$ cat src/rtl/sonar_ranger.sv
`default_nettype none
// +-----------------------------------------------------------------------------
// | Module   : sonar_ranger
// | Brief    : HC-SR04 style trigger/echo ranging controller with echo-width
// |            capture; macro SONAR_AUTO_REPEAT_EN adds free-running 'auto' mode.
// | Revision : 1.0
// +-----------------------------------------------------------------------------
module sonar_ranger #(
    parameter int CNT_W           = 32,
    parameter int TRIG_CYCLES     = 500,
    parameter int TIMEOUT_CYCLES  = 1900000,
    parameter int COOLDOWN_CYCLES = 3000000
) (
    input  logic             clk,
    input  logic             reset,
    input  logic             start,
`ifdef SONAR_AUTO_REPEAT_EN
    input  logic             auto,
`endif
    input  logic             echo,
    output logic             trig,
    output logic             busy,
    output logic             done,
    output logic             valid,
    output logic             timeout,
    output logic [CNT_W-1:0] width
);

    typedef enum logic [2:0] {
        S_IDLE      = 3'd0,
        S_TRIG      = 3'd1,
        S_WAIT_RISE = 3'd2,
        S_MEASURE   = 3'd3,
        S_COOLDOWN  = 3'd4
    } state_t;

    localparam logic [CNT_W-1:0] C_ONE          = CNT_W'(1);
    localparam logic [CNT_W-1:0] C_CNT_MAX      = '1;
    localparam logic [CNT_W-1:0] C_TRIG_LAST    = CNT_W'(TRIG_CYCLES - 1);
    localparam logic [CNT_W-1:0] C_TIMEOUT      = CNT_W'(TIMEOUT_CYCLES);
    localparam logic [CNT_W-1:0] C_TIMEOUT_LAST = CNT_W'(TIMEOUT_CYCLES - 1);
    localparam logic [CNT_W-1:0] C_COOL_LAST    = CNT_W'(COOLDOWN_CYCLES - 1);

    state_t             r_state, w_state_n;
    logic   [CNT_W-1:0] r_cnt, w_cnt_n, w_cnt_inc;
    logic   [CNT_W-1:0] r_width, w_width_n;
    logic               r_valid, w_valid_n;
    logic               r_timeout, w_timeout_n;
    logic               r_done, w_done_n;
    logic               r_e1, r_es, r_es_d;
    logic               w_rise, w_fall;
    logic               w_launch, w_rearm;

`ifdef SONAR_AUTO_REPEAT_EN
    assign w_launch = start | auto;
    assign w_rearm  = auto;
`else
    assign w_launch = start;
    assign w_rearm  = 1'b0;
`endif

    assign w_rise    = r_es & ~r_es_d;
    assign w_fall    = ~r_es & r_es_d;
    assign w_cnt_inc = (r_cnt == C_CNT_MAX) ? r_cnt : r_cnt + C_ONE;

    always_ff @(posedge clk) begin
        if (reset) begin
            r_state   <= S_IDLE;
            r_cnt     <= '0;
            r_width   <= '0;
            r_valid   <= 1'b0;
            r_timeout <= 1'b0;
            r_done    <= 1'b0;
            r_e1      <= 1'b0;
            r_es      <= 1'b0;
            r_es_d    <= 1'b0;
        end else begin
            r_state   <= w_state_n;
            r_cnt     <= w_cnt_n;
            r_width   <= w_width_n;
            r_valid   <= w_valid_n;
            r_timeout <= w_timeout_n;
            r_done    <= w_done_n;
            r_e1      <= echo;
            r_es      <= r_e1;
            r_es_d    <= r_es;
        end
    end

    always_comb begin
        w_state_n   = r_state;
        w_cnt_n     = r_cnt;
        w_width_n   = r_width;
        w_valid_n   = r_valid;
        w_timeout_n = r_timeout;
        w_done_n    = 1'b0;
        case (r_state)
            S_IDLE: begin
                if (w_launch) begin
                    w_state_n = S_TRIG;
                    w_cnt_n   = '0;
                end
            end
            S_TRIG: begin
                if (r_cnt >= C_TRIG_LAST) begin
                    w_state_n = S_WAIT_RISE;
                    w_cnt_n   = '0;
                end else begin
                    w_cnt_n = w_cnt_inc;
                end
            end
            S_WAIT_RISE: begin
                // The counter holds completed wait cycles, so the last allowed
                // cycle is TIMEOUT-1 and done lands TIMEOUT cycles after entry.
                if (w_rise) begin
                    w_state_n = S_MEASURE;
                    w_cnt_n   = C_ONE;
                end else if (r_cnt >= C_TIMEOUT_LAST) begin
                    w_state_n   = S_COOLDOWN;
                    w_cnt_n     = '0;
                    w_width_n   = C_TIMEOUT;
                    w_valid_n   = 1'b0;
                    w_timeout_n = 1'b1;
                    w_done_n    = 1'b1;
                end else begin
                    w_cnt_n = w_cnt_inc;
                end
            end
            S_MEASURE: begin
                if (w_fall) begin
                    w_state_n   = S_COOLDOWN;
                    w_cnt_n     = '0;
                    w_width_n   = r_cnt;
                    w_valid_n   = 1'b1;
                    w_timeout_n = 1'b0;
                    w_done_n    = 1'b1;
                end else if (r_cnt >= C_TIMEOUT) begin
                    w_state_n   = S_COOLDOWN;
                    w_cnt_n     = '0;
                    w_width_n   = C_TIMEOUT;
                    w_valid_n   = 1'b0;
                    w_timeout_n = 1'b1;
                    w_done_n    = 1'b1;
                end else begin
                    w_cnt_n = w_cnt_inc;
                end
            end
            S_COOLDOWN: begin
                if (r_cnt >= C_COOL_LAST) begin
                    w_state_n = w_rearm ? S_TRIG : S_IDLE;
                    w_cnt_n   = '0;
                end else begin
                    w_cnt_n = w_cnt_inc;
                end
            end
            default: begin
                w_state_n = S_IDLE;
                w_cnt_n   = '0;
            end
        endcase
    end

    assign trig    = (r_state == S_TRIG);
    assign busy    = (r_state != S_IDLE);
    assign done    = r_done;
    assign valid   = r_valid;
    assign timeout = r_timeout;
    assign width   = r_width;

endmodule
`default_nettype wire

$ cat config.mk
export PLATFORM = asap7
export DESIGN_NAME = sonar_ranger
export DESIGN_NICKNAME = d
export VERILOG_FILES = /design/src/rtl/sonar_ranger.sv
export SDC_FILE = /design/constraint.sdc
export NUM_CORES = 1
export LEC_CHECK = 0
export ABC_AREA = 1
export BUFFER_PORTS_ARGS = -buffer_cell BUFx2_ASAP7_75t_R
export CORE_ASPECT_RATIO = 0.8
export CORE_MARGIN = 1
export CORE_UTILIZATION = 40
export CORNER = WC
export CTS_BUF_LIST = BUFx4_ASAP7_75t_R BUFx8_ASAP7_75t_R
export CTS_CLUSTER_SIZE = 8
export DETAILED_ROUTE_END_ITERATION = 7
export GPL_ROUTABILITY_DRIVEN = 0
export PLACE_DENSITY = 0.71
export RECOVER_POWER = 50
export SYNTH_ARGS = -nofsm -noshare
export SYNTH_HDL_FRONTEND = slang
export SYNTH_SLANG_ARGS = --single-unit
$ cat constraint.sdc
# times in ps, capacitances in fF
create_clock -name clk -period 906 [get_ports clk]
set_clock_uncertainty 5 [all_clocks]
set_input_delay 226.5 -clock clk [delete_from_list [all_inputs] [get_ports clk]]
set_output_delay 226.5 -clock clk [all_outputs]
set_load 0.5 [all_outputs]
==> results of run 1 <==
## layout make-up
cell class                 count  area (um2)
inverter                      65       2.931
clock buffer                   5      0.5103
tie                           10      0.4374
sequential                    53       15.45
multi-input combinational    218       24.76
fill                         543       63.47
timing repair buffer          33       2.406
clock inverter                 3      0.2624
tap                           70       2.041
## critical path, delay by kind of cell, from the launching register on
family | cells | cell delay, ps
simple gates | 7 | 354
flops | 1 | 119
compound gates | 2 | 58
## per-stage QoR
stage	instance area, um2	power [uW]	hold WS, ps	utilization [%]
after global routing	48.80	125.5	76.16	43.47
after CTS	48.87	123.0	73.84	43.53
after floorplan	46.10	96.71	66.70	-
final	48.80	121.4	71.66	43.47
after detailed placement	48.10	97.44	73.29	42.84
after global placement	48.10	97.34	73.83	42.84
## cell usage after synthesis, drive strengths merged
| cell type | count | area share [%] |
|---|---|---|
| OA21 | 5 | 1.1 |
| AOI221 | 13 | 5.8 |
| AND3 | 11 | 2.1 |
| XOR2 | 8 | 2.8 |
| OAI21 | 7 | 1.8 |
| TIELO | 1 | 0.096 |
| NOR2 | 41 | 9.6 |
| INV | 65 | 6.4 |
| NOR3 | 5 | 2.0 |
| AOI21 | 26 | 6.6 |
| OR2 | 1 | 0.19 |
| AO22 | 1 | 0.29 |
| OA211 | 1 | 0.26 |
| NAND2 | 61 | 12 |
| BUF | 25 | 5.4 |
| AOI211 | 2 | 0.77 |
| NAND3 | 7 | 2.5 |
| AO21 | 10 | 1.9 |
| AND2 | 11 | 2.3 |
| XNOR2 | 2 | 0.70 |
| OR3 | 2 | 0.38 |
| AND4 | 4 | 0.89 |
| DFFHQN | 53 | 34 |
## worst max-delay path by stage
| stage | startpoint | slack, ps | endpoint |
|---|---|---|---|
| 6_report | r_cnt[9] | 334 | r_cnt[8] |
| 3_5_place_dp | start | 304 | r_cnt[15] |
| 3_3_place_gp | start | 310 | r_cnt[15] |
| 5_1_grt | r_cnt[9] | 309 | r_cnt[8] |
| 4_1_cts | r_state[0] | 340 | busy |
| 2_1_floorplan | start | 378 | r_cnt[20] |
## routing by layer
metal  track usage, %  vias to the layer above  routed length (um)
M6                  0                        0                   0
M7                  0                        -                   0
M5              1.210                        0                  14
M1                  -                     1159                   -
M3              10.12                      109                 319
M2              15.59                     1505                 364
M4              1.551                       21                  54
## sequential cells by signal (all words and copies together), names as in the netlist
name,cells
r_cnt,22
width,22
r_state,3
done,1
r_e1,1
r_es,1
r_es_d,1
timeout,1
valid,1
## logic make-up after synthesis
kind of cell / after synthesis / synth area share (%)
xor gates and xnor gates: 10 / 3.509
AOI/OAI and AO/OA: 65 / 18.56
DFF: 53 / 33.81
and+or+nand+nor: 143 / 32.22
buffers and inverters: 90 / 11.80
other: 1 / 0.09569
## report_power, final
part | internal (uW) | switching (uW)
registers | 57.3 | 3.41
logic | 11.7 | 21.1
clock network | 9.29 | 18.0
total | 78.3 | 42.5
==> reports/results.txt, run 1 <==
DIE WIDTH -> 13.95 um
Post-route insts no fill -> 457
CTS Buf Count -> 5
CTS resizes -> 0
Unique masters post-synth -> 34
I/O pins -> 41
CP max stage cell -> DFFHQNx1
Mean post-synth cell area -> 0.1263 um2
Clk sink count -> 53
Largest net degree at the start of global routing -> 27
Clock Path Buffers -> 2
DIE HEIGHT -> 11.56 um
Syn Inst Count -> 362
Post-CTS Setup Bufs -> 0
Reg2Reg Capture Point -> r_cnt[8]
Synth Register Bits -> 53
Nets@finish -> 390
Final hold violation count -> 0
Die area -> 161.3 um2
Worst-path maximum fanout -> 14
Endpoint class of the critical path -> flop
Max_cap viols -> 0
RSZ-0062 raised after global routing -> no
Hold Path End -> r_es
Share of cells above drive strength 1 -> 23.51%
Vias in the first global route -> 2595
Detailed Routing Iterations Pass 1 -> 4
DRC viols -> 0
Htree depth -> 2
Tcrit/Tclk final -> 63.11%
All-Layer GR Usage -> 5.815%
Standard-cell rows -> 35
Cell area after synthesis -> 45.71 um2
Peak supply drop -> 825.4 uV
Worst EP required -> 963 ps
CTS tree -> built
Max-slew violations -> 0
First-pass GRT wire length -> 1231 um
Grt ovf -> 0
Critical path class -> flop to flop
Antenna-violating nets left -> 0
Pleak -> 0.5995 uW
Final HPWL DP -> 576.3 um
Hold buffer count at CTS -> 0
FF-to-FF Start -> r_cnt[9]
Worst slew pin tran -> 213.9 ps
Initial DRC count -> 55
Clock Latency Late Sink -> 86 ps
R2R depth -> 9
Most common cell after layout, fill and taps aside -> INVx1
Slowest stage delay, CP -> 119 ps
Dpl ws -> 304.2 ps
Root buf cell -> BUFx4
Area grow syn2layout -> 6.763%
N_diodes -> 0
Post-synthesis sequential area ratio -> 33.81%
Synth warn -> 1
Worst Setup Slack, final -> 334.2 ps
CP cell instances -> NOR2x1 -> AND2x2 -> AOI21x1 -> AOI21x1 -> NOR3x1 -> NOR3x2 -> NAND2x1 -> NAND2x2 -> NOR2x1
Initial Util -> 40.71%
Status -> complete, no violations
I/O Buffers -> 30
CTS clk-pin slew, worst paths -> 46 ps
Peak Freq -> 1.749 GHz
Via/cell ratio -> 6.114
WL final -> 753 um
Final min period -> 571.8 ps
Core footprint -> 112.3 um2
Dpl cells -> 449
CP Launch Type -> flop
Setup TNS -> 0 ps
CP Data Arrival Time -> 629 ps
Hold Crit Class -> flop to flop
Final setup violation count -> 0
Worst slew margin -> 33.16%
Reg2reg setup slack -> 334 ps
Pwr/cell area -> 2487 nW/um2
Drt wl/cell -> 1.648 um
Worst min-delay path startpoint -> r_e1
Commonest cells after routing, fill and taps aside -> 62 x INVx1, 58 x NAND2x1, 53 x DFFHQNx1
Vias -> 2794
Cell count of the worst hold path -> 1
No activity file was read; power rests on OpenSTA's default activity.
==> run 2: changes to the inputs <==
--- a/config.mk
+++ b/config.mk
@@ -15,7 +15,7 @@
 export CTS_CLUSTER_SIZE = 8
 export DETAILED_ROUTE_END_ITERATION = 7
 export GPL_ROUTABILITY_DRIVEN = 0
-export PLACE_DENSITY = 0.71
+export PLACE_DENSITY = 0.73
 export RECOVER_POWER = 50
 export SYNTH_ARGS = -nofsm -noshare
 export SYNTH_HDL_FRONTEND = slang
==> constraint.sdc (replaced) <==
# times in ps, capacitances in fF
create_clock -name clk -period 500 [get_ports clk]
set_clock_uncertainty 5 [all_clocks]
set_input_delay 125 -clock clk [delete_from_list [all_inputs] [get_ports clk]]
set_output_delay 125 -clock clk [all_outputs]
set_load 0.5 [all_outputs]
==> reports/results.txt, run 2 (synthesis results as in run 1) <==
Status -> complete, no violations
Cell count of the worst hold path -> 2
Htree depth -> 2
CP cell instances -> BUFx3 -> BUFx6f -> NAND2x2 -> NOR2x1 -> NAND3x1 -> NOR2x1 -> NAND2x1 -> NAND2x1 -> NOR3x2 -> NAND2x2 -> NAND2x2 -> BUFx6f -> NOR2x2
Commonest cells after routing, fill and taps aside -> 69 x BUFx2, 61 x INVx1, 54 x NAND2x1
Final min period -> 499.3 ps
CTS Buf Count -> 5
CP Launch Type -> flop
Peak supply drop -> 1281 uV
Final hold violation count -> 0
Via/cell ratio -> 5.962
CTS tree -> built
Slowest stage delay, CP -> 106 ps
CTS clk-pin slew, worst paths -> 47 ps
Max-slew violations -> 0
Root buf cell -> BUFx4
Worst slew pin tran -> 132.1 ps
Grt ovf -> 0
I/O pins -> 41
Most common cell after layout, fill and taps aside -> BUFx2
Endpoint class of the critical path -> flop
Largest net degree at the start of global routing -> 27
Standard-cell rows -> 35
Clock Path Buffers -> 2
First-pass GRT wire length -> 1313 um
Hold Crit Class -> input pin to flop
Share of cells above drive strength 1 -> 33.41%
Worst-path maximum fanout -> 5
R2R depth -> 13
DIE WIDTH -> 13.95 um
CP Depth -> 13
Dpl ws -> 2.279 ps
Detailed Routing Iterations Pass 1 -> 3
Antenna-violating nets left -> 0
I/O Buffers -> 30
Crit path buffers/inverters -> 3
Hold buffer count at CTS -> 0
Vias -> 2987
WL M4 -> 71 um
Pwr/cell area -> 4465 nW/um2
All-Layer GR Usage -> 6.129%
Area grow syn2layout -> 16.05%
Clk sink count -> 53
Clock Latency Late Sink -> 87 ps
Initial Util -> 40.71%
Initial DRC count -> 55
Final instance area -> 53.04 um2
CP max stage cell -> DFFHQNx1
Core footprint -> 112.3 um2
Placed cell areas -> 49.99 um2
Final HPWL DP -> 618.7 um
Tcrit/Tclk final -> 99.87%
WL M3 -> 349 um
Final setup violation count -> 0
CP Data Arrival Time -> 561 ps
Worst slew margin -> 58.72%
Drt wl/cell -> 1.587 um
Worst EP required -> 562 ps
Final core utilization -> 47.25%
Pleak -> 0.6930 uW
Nets@finish -> 434
Die area -> 161.3 um2
RSZ-0062 raised after global routing -> yes
N_diodes -> 0
Critical path's top delay family -> simple AND/OR/NAND/NOR gates
Power Total -> 236.8 uW
Max_cap viols -> 0
DIE HEIGHT -> 11.56 um
Critical path class -> flop to flop
Most used cell, CP -> NAND2x2
Worst Setup Slack, final -> 0.6565 ps
DRC viols -> 0
Vias in the first global route -> 2816
M2 WL -> 355 um
Peak Freq -> 2.003 GHz
WL final -> 795 um
==> run 2: cell types whose count changed in the layout (fill, tap and decap cells not counted), sizes merged <==
| cell | delta |
|---|---|
| BUF | +44 |
==> run 2: final timing paths <==
| kind | from | to | slack (ps) |
|---|---|---|---|
| hold reg to reg | r_e1 | r_es | 67 |
| hold / removal | echo | r_e1 | 58 |
| setup reg to reg | r_cnt[9] | r_cnt[13] | 0.7 |
| setup / recovery | r_cnt[9] | r_cnt[13] | 0.7 |
==> run 2: through the flow <==
stage                     hold WS [ps]  cells  TNS [ps]
after global placement           67.36    473         0
after detailed placement         68.19    473         0
after global routing             53.07    501    -153.6
after floorplan                  66.70    371         0
final                            58.10    501         0
after CTS                        56.56    485         0
==> run 2: per-layer routing <==
metal  vias to the layer above  track usage (%)  part of all wire [%]
M4                          22            1.969                   8.9
M1                        1248                -                     -
M2                        1602            15.64                    45
M7                           -                0                     0
M3                         115            11.26                    44
M6                           0                0                     0
M5                           0            1.056                   2.4
==> run 2: timing repair <==
item                       4_1_cts  5_1_grt
setup endpoints to repair       11       19
pin swaps                        0        6
gates cloned                     0        1
setup buffers                    4       15
gates resized for setup          0       17
==> run 2: worst register-to-register path, stage by stage (launching register included) <==
cell and delay [ps]:
DFFHQNx1 106, BUFx3 45, BUFx6f 27, NAND2x2 11, NOR2x1 24, NAND3x1 19, NOR2x1 23, NAND2x1 17
NAND2x1 36, NOR3x2 40, NAND2x2 38, NAND2x2 29, BUFx6f 45, NOR2x2 16
==> run 2: where the power goes <==
part | total [uW] | switching [uW] | internal [uW] | leakage (uW)
clock | 49.7 | 32.9 | 16.8 | 0.0125
combinational | 78.7 | 45.6 | 32.5 | 0.546
sequential | 109 | 4.59 | 104 | 0.134
total | 237 | 83.0 | 153 | 0.693
==> run 2: area by class of cell <==
| cell class | count | area (um2) |
|---|---|---|
| clock buffers | 5 | 0.5103 |
| clock inverters | 3 | 0.2624 |
| fillers | 542 | 59.22 |
| inverters | 65 | 2.945 |
| multi-input cells | 218 | 25.22 |
| flip-flops and latches | 53 | 15.45 |
| well taps | 70 | 2.041 |
| tie cells | 10 | 0.4374 |
| repair buffers | 77 | 6.167 |
==> run 3: changes to the inputs <==
--- a/config.mk
+++ b/config.mk
@@ -7,11 +7,11 @@
 export LEC_CHECK = 0
 export ABC_AREA = 1
 export BUFFER_PORTS_ARGS = -buffer_cell BUFx2_ASAP7_75t_R
+export CAP_MARGIN = 20
 export CORE_ASPECT_RATIO = 0.8
 export CORE_MARGIN = 1
 export CORE_UTILIZATION = 40
 export CORNER = WC
-export CTS_BUF_LIST = BUFx4_ASAP7_75t_R BUFx8_ASAP7_75t_R
 export CTS_CLUSTER_SIZE = 8
 export DETAILED_ROUTE_END_ITERATION = 7
 export GPL_ROUTABILITY_DRIVEN = 0
==> reports/results.txt, run 3 (synthesis results as in run 1) <==
Status -> complete, but fails checks
Failing checks -> negative setup slack
Largest net degree at the start of global routing -> 27
CP max stage cell -> DFFHQNx1
Via/cell ratio -> 5.998
Share of cells above drive strength 1 -> 33.26%
Most used cell, CP -> NAND2x2
Nets@finish -> 433
M2 WL -> 351 um
DIE WIDTH -> 13.95 um
Standard-cell rows -> 35
WL final -> 801 um
Final HPWL DP -> 618.7 um
Pwr/cell area -> 4828 nW/um2
Critical path class -> flop to flop
Most common cell after layout, fill and taps aside -> BUFx2
Highest Signal Layer -> M5
I/O Buffers -> 30
Worst Setup Slack, final -> -2.561 ps
Power share of the clock group -> 27.4%
Sw Share -> 32.31%
DRC viols -> 0
Worst min-delay path startpoint -> echo
N_diodes -> 0
Power Total -> 258.2 uW
Gate power share -> 30.6%
I/O pins -> 41
Final hold violation count -> 0
Max-slew violations -> 0
Detailed Routing Iterations Pass 1 -> 3
Internal -> 174.1 uW
Critical Path Start -> r_cnt[9]
Tcrit/Tclk final -> 100.5%
Worst slew margin -> 57.99%
WL M4 -> 79 um
Vias -> 2999
FF-to-FF Start -> r_cnt[9]
R2R depth -> 13
WL M3 -> 350 um
All-Layer GR Usage -> 6.177%
Switching pwr -> 83.40 uW
Register share of total power -> 42.0%
Commonest cells after routing, fill and taps aside -> 68 x BUFx2, 61 x INVx1, 54 x NAND2x1
RSZ-0062 raised after global routing -> yes
Grt ovf -> 0
Slowest stage delay, CP -> 107 ps
Hold Crit Class -> input pin to flop
Drt wl/cell -> 1.602 um
CTS clk-pin slew, worst paths -> 47 ps
Post-route insts no fill -> 500
Initial Util -> 40.71%
Area grow syn2layout -> 16.97%
Pleak -> 0.7035 uW
Worst-path maximum fanout -> 5
Initial DRC count -> 56
Final setup violation count -> 1
Antenna-violating nets left -> 0
CTS tree -> built
Htree depth -> 2
CP Data Arrival Time -> 563 ps
CTS Buf Count -> 5
DIE HEIGHT -> 11.56 um
Cell count of the worst hold path -> 2
Worst slew pin tran -> 134.4 ps
Core footprint -> 112.3 um2
Max_cap viols -> 0
Die area -> 161.3 um2
Dpl cells -> 473
Peak supply drop -> 1616 uV
Final min period -> 502.6 ps
Root buf cell -> BUFx4
Clock Latency Late Sink -> 87 ps
Clock Path Buffers -> 2
CP Launch Type -> flop
Final core utilization -> 47.62%
Vias in the first global route -> 2808
Endpoint class of the critical path -> flop
Hold slack -> 57.87 ps
Peak Freq -> 1.990 GHz
First-pass GRT wire length -> 1318 um
CP cell instances -> BUFx3 -> BUFx6f -> NAND2x2 -> NOR2x1 -> NAND3x1 -> NOR2x1 -> NAND2x1 -> NAND2x1 -> NOR3x2 -> NAND2x2 -> NAND2x2 -> BUFx6f -> NOR2x2
Clk sink count -> 53
Worst EP required -> 561 ps
[run 3: cell type report]
type,instances,area [um2]
Fill cell,542,58.80
Multi-Input combinational cell,218,25.22
Sequential cell,53,15.45
Timing Repair Buffer,76,6.094
Inverter,65,2.945
Clock inverter,1,0.1166
Tap cell,70,2.041
Clock buffer,7,1.152
Tie cell,10,0.4374
[run 3: metal layers]
layer | vias to the layer above | track usage (%)
M7 | - | 0
M5 | 0 | 1.210
M6 | 0 | 0
M1 | 1246 | -
M3 | 135 | 11.35
M2 | 1594 | 15.64
M4 | 24 | 1.969
[run 3: per-stage QoR]
step | setup slack, ps | cell area [um2] | setup TNS, ps
floorplan | 18.33 | 46.10 | 0
CTS | 1.721 | 51.48 | 0
global placement | 12.87 | 49.99 | 0
finish | -2.561 | 53.46 | -2.561
global route | -14.25 | 53.46 | -155.9
detailed placement | 2.279 | 49.99 | 0
[run 3: critical path, delay by kind of cell (launching register included)]
family        cells  cell delay (ps)
buf+inv           3              115
simple gates     10              252
flops             1              107
[run 3: power groups by stage]
| stage | clock network, uW | registers, uW | logic (uW) |
|---|---|---|---|
| 6_report | 70.8 | 109 | 78.9 |
| 5_1_grt | 74.7 | 109 | 82.9 |
| 4_1_cts | 71.8 | 109 | 69.8 |
| 3_5_place_dp | 0 | 114 | 68.7 |
| 3_3_place_gp | 0 | 113 | 68.1 |
| 2_1_floorplan | 0 | 111 | 63.4 |
[run 3: what timing repair did]
item | in CTS | in global routing
setup buffers | 3 | 15
gates resized for setup | 0 | 17
cloned | 0 | 1
hold buffers | 0 | 0
pin swaps | 0 | 6
endpoints found under the setup margin | 11 | 19
[run 3: final timing paths]
| check | endpoint | slack [ps] |
|---|---|---|
| min | r_e1 | 58 |
| min reg2reg | r_es | 67 |
| max | r_cnt[16] | -3 |
| max reg2reg | r_cnt[16] | -3 |
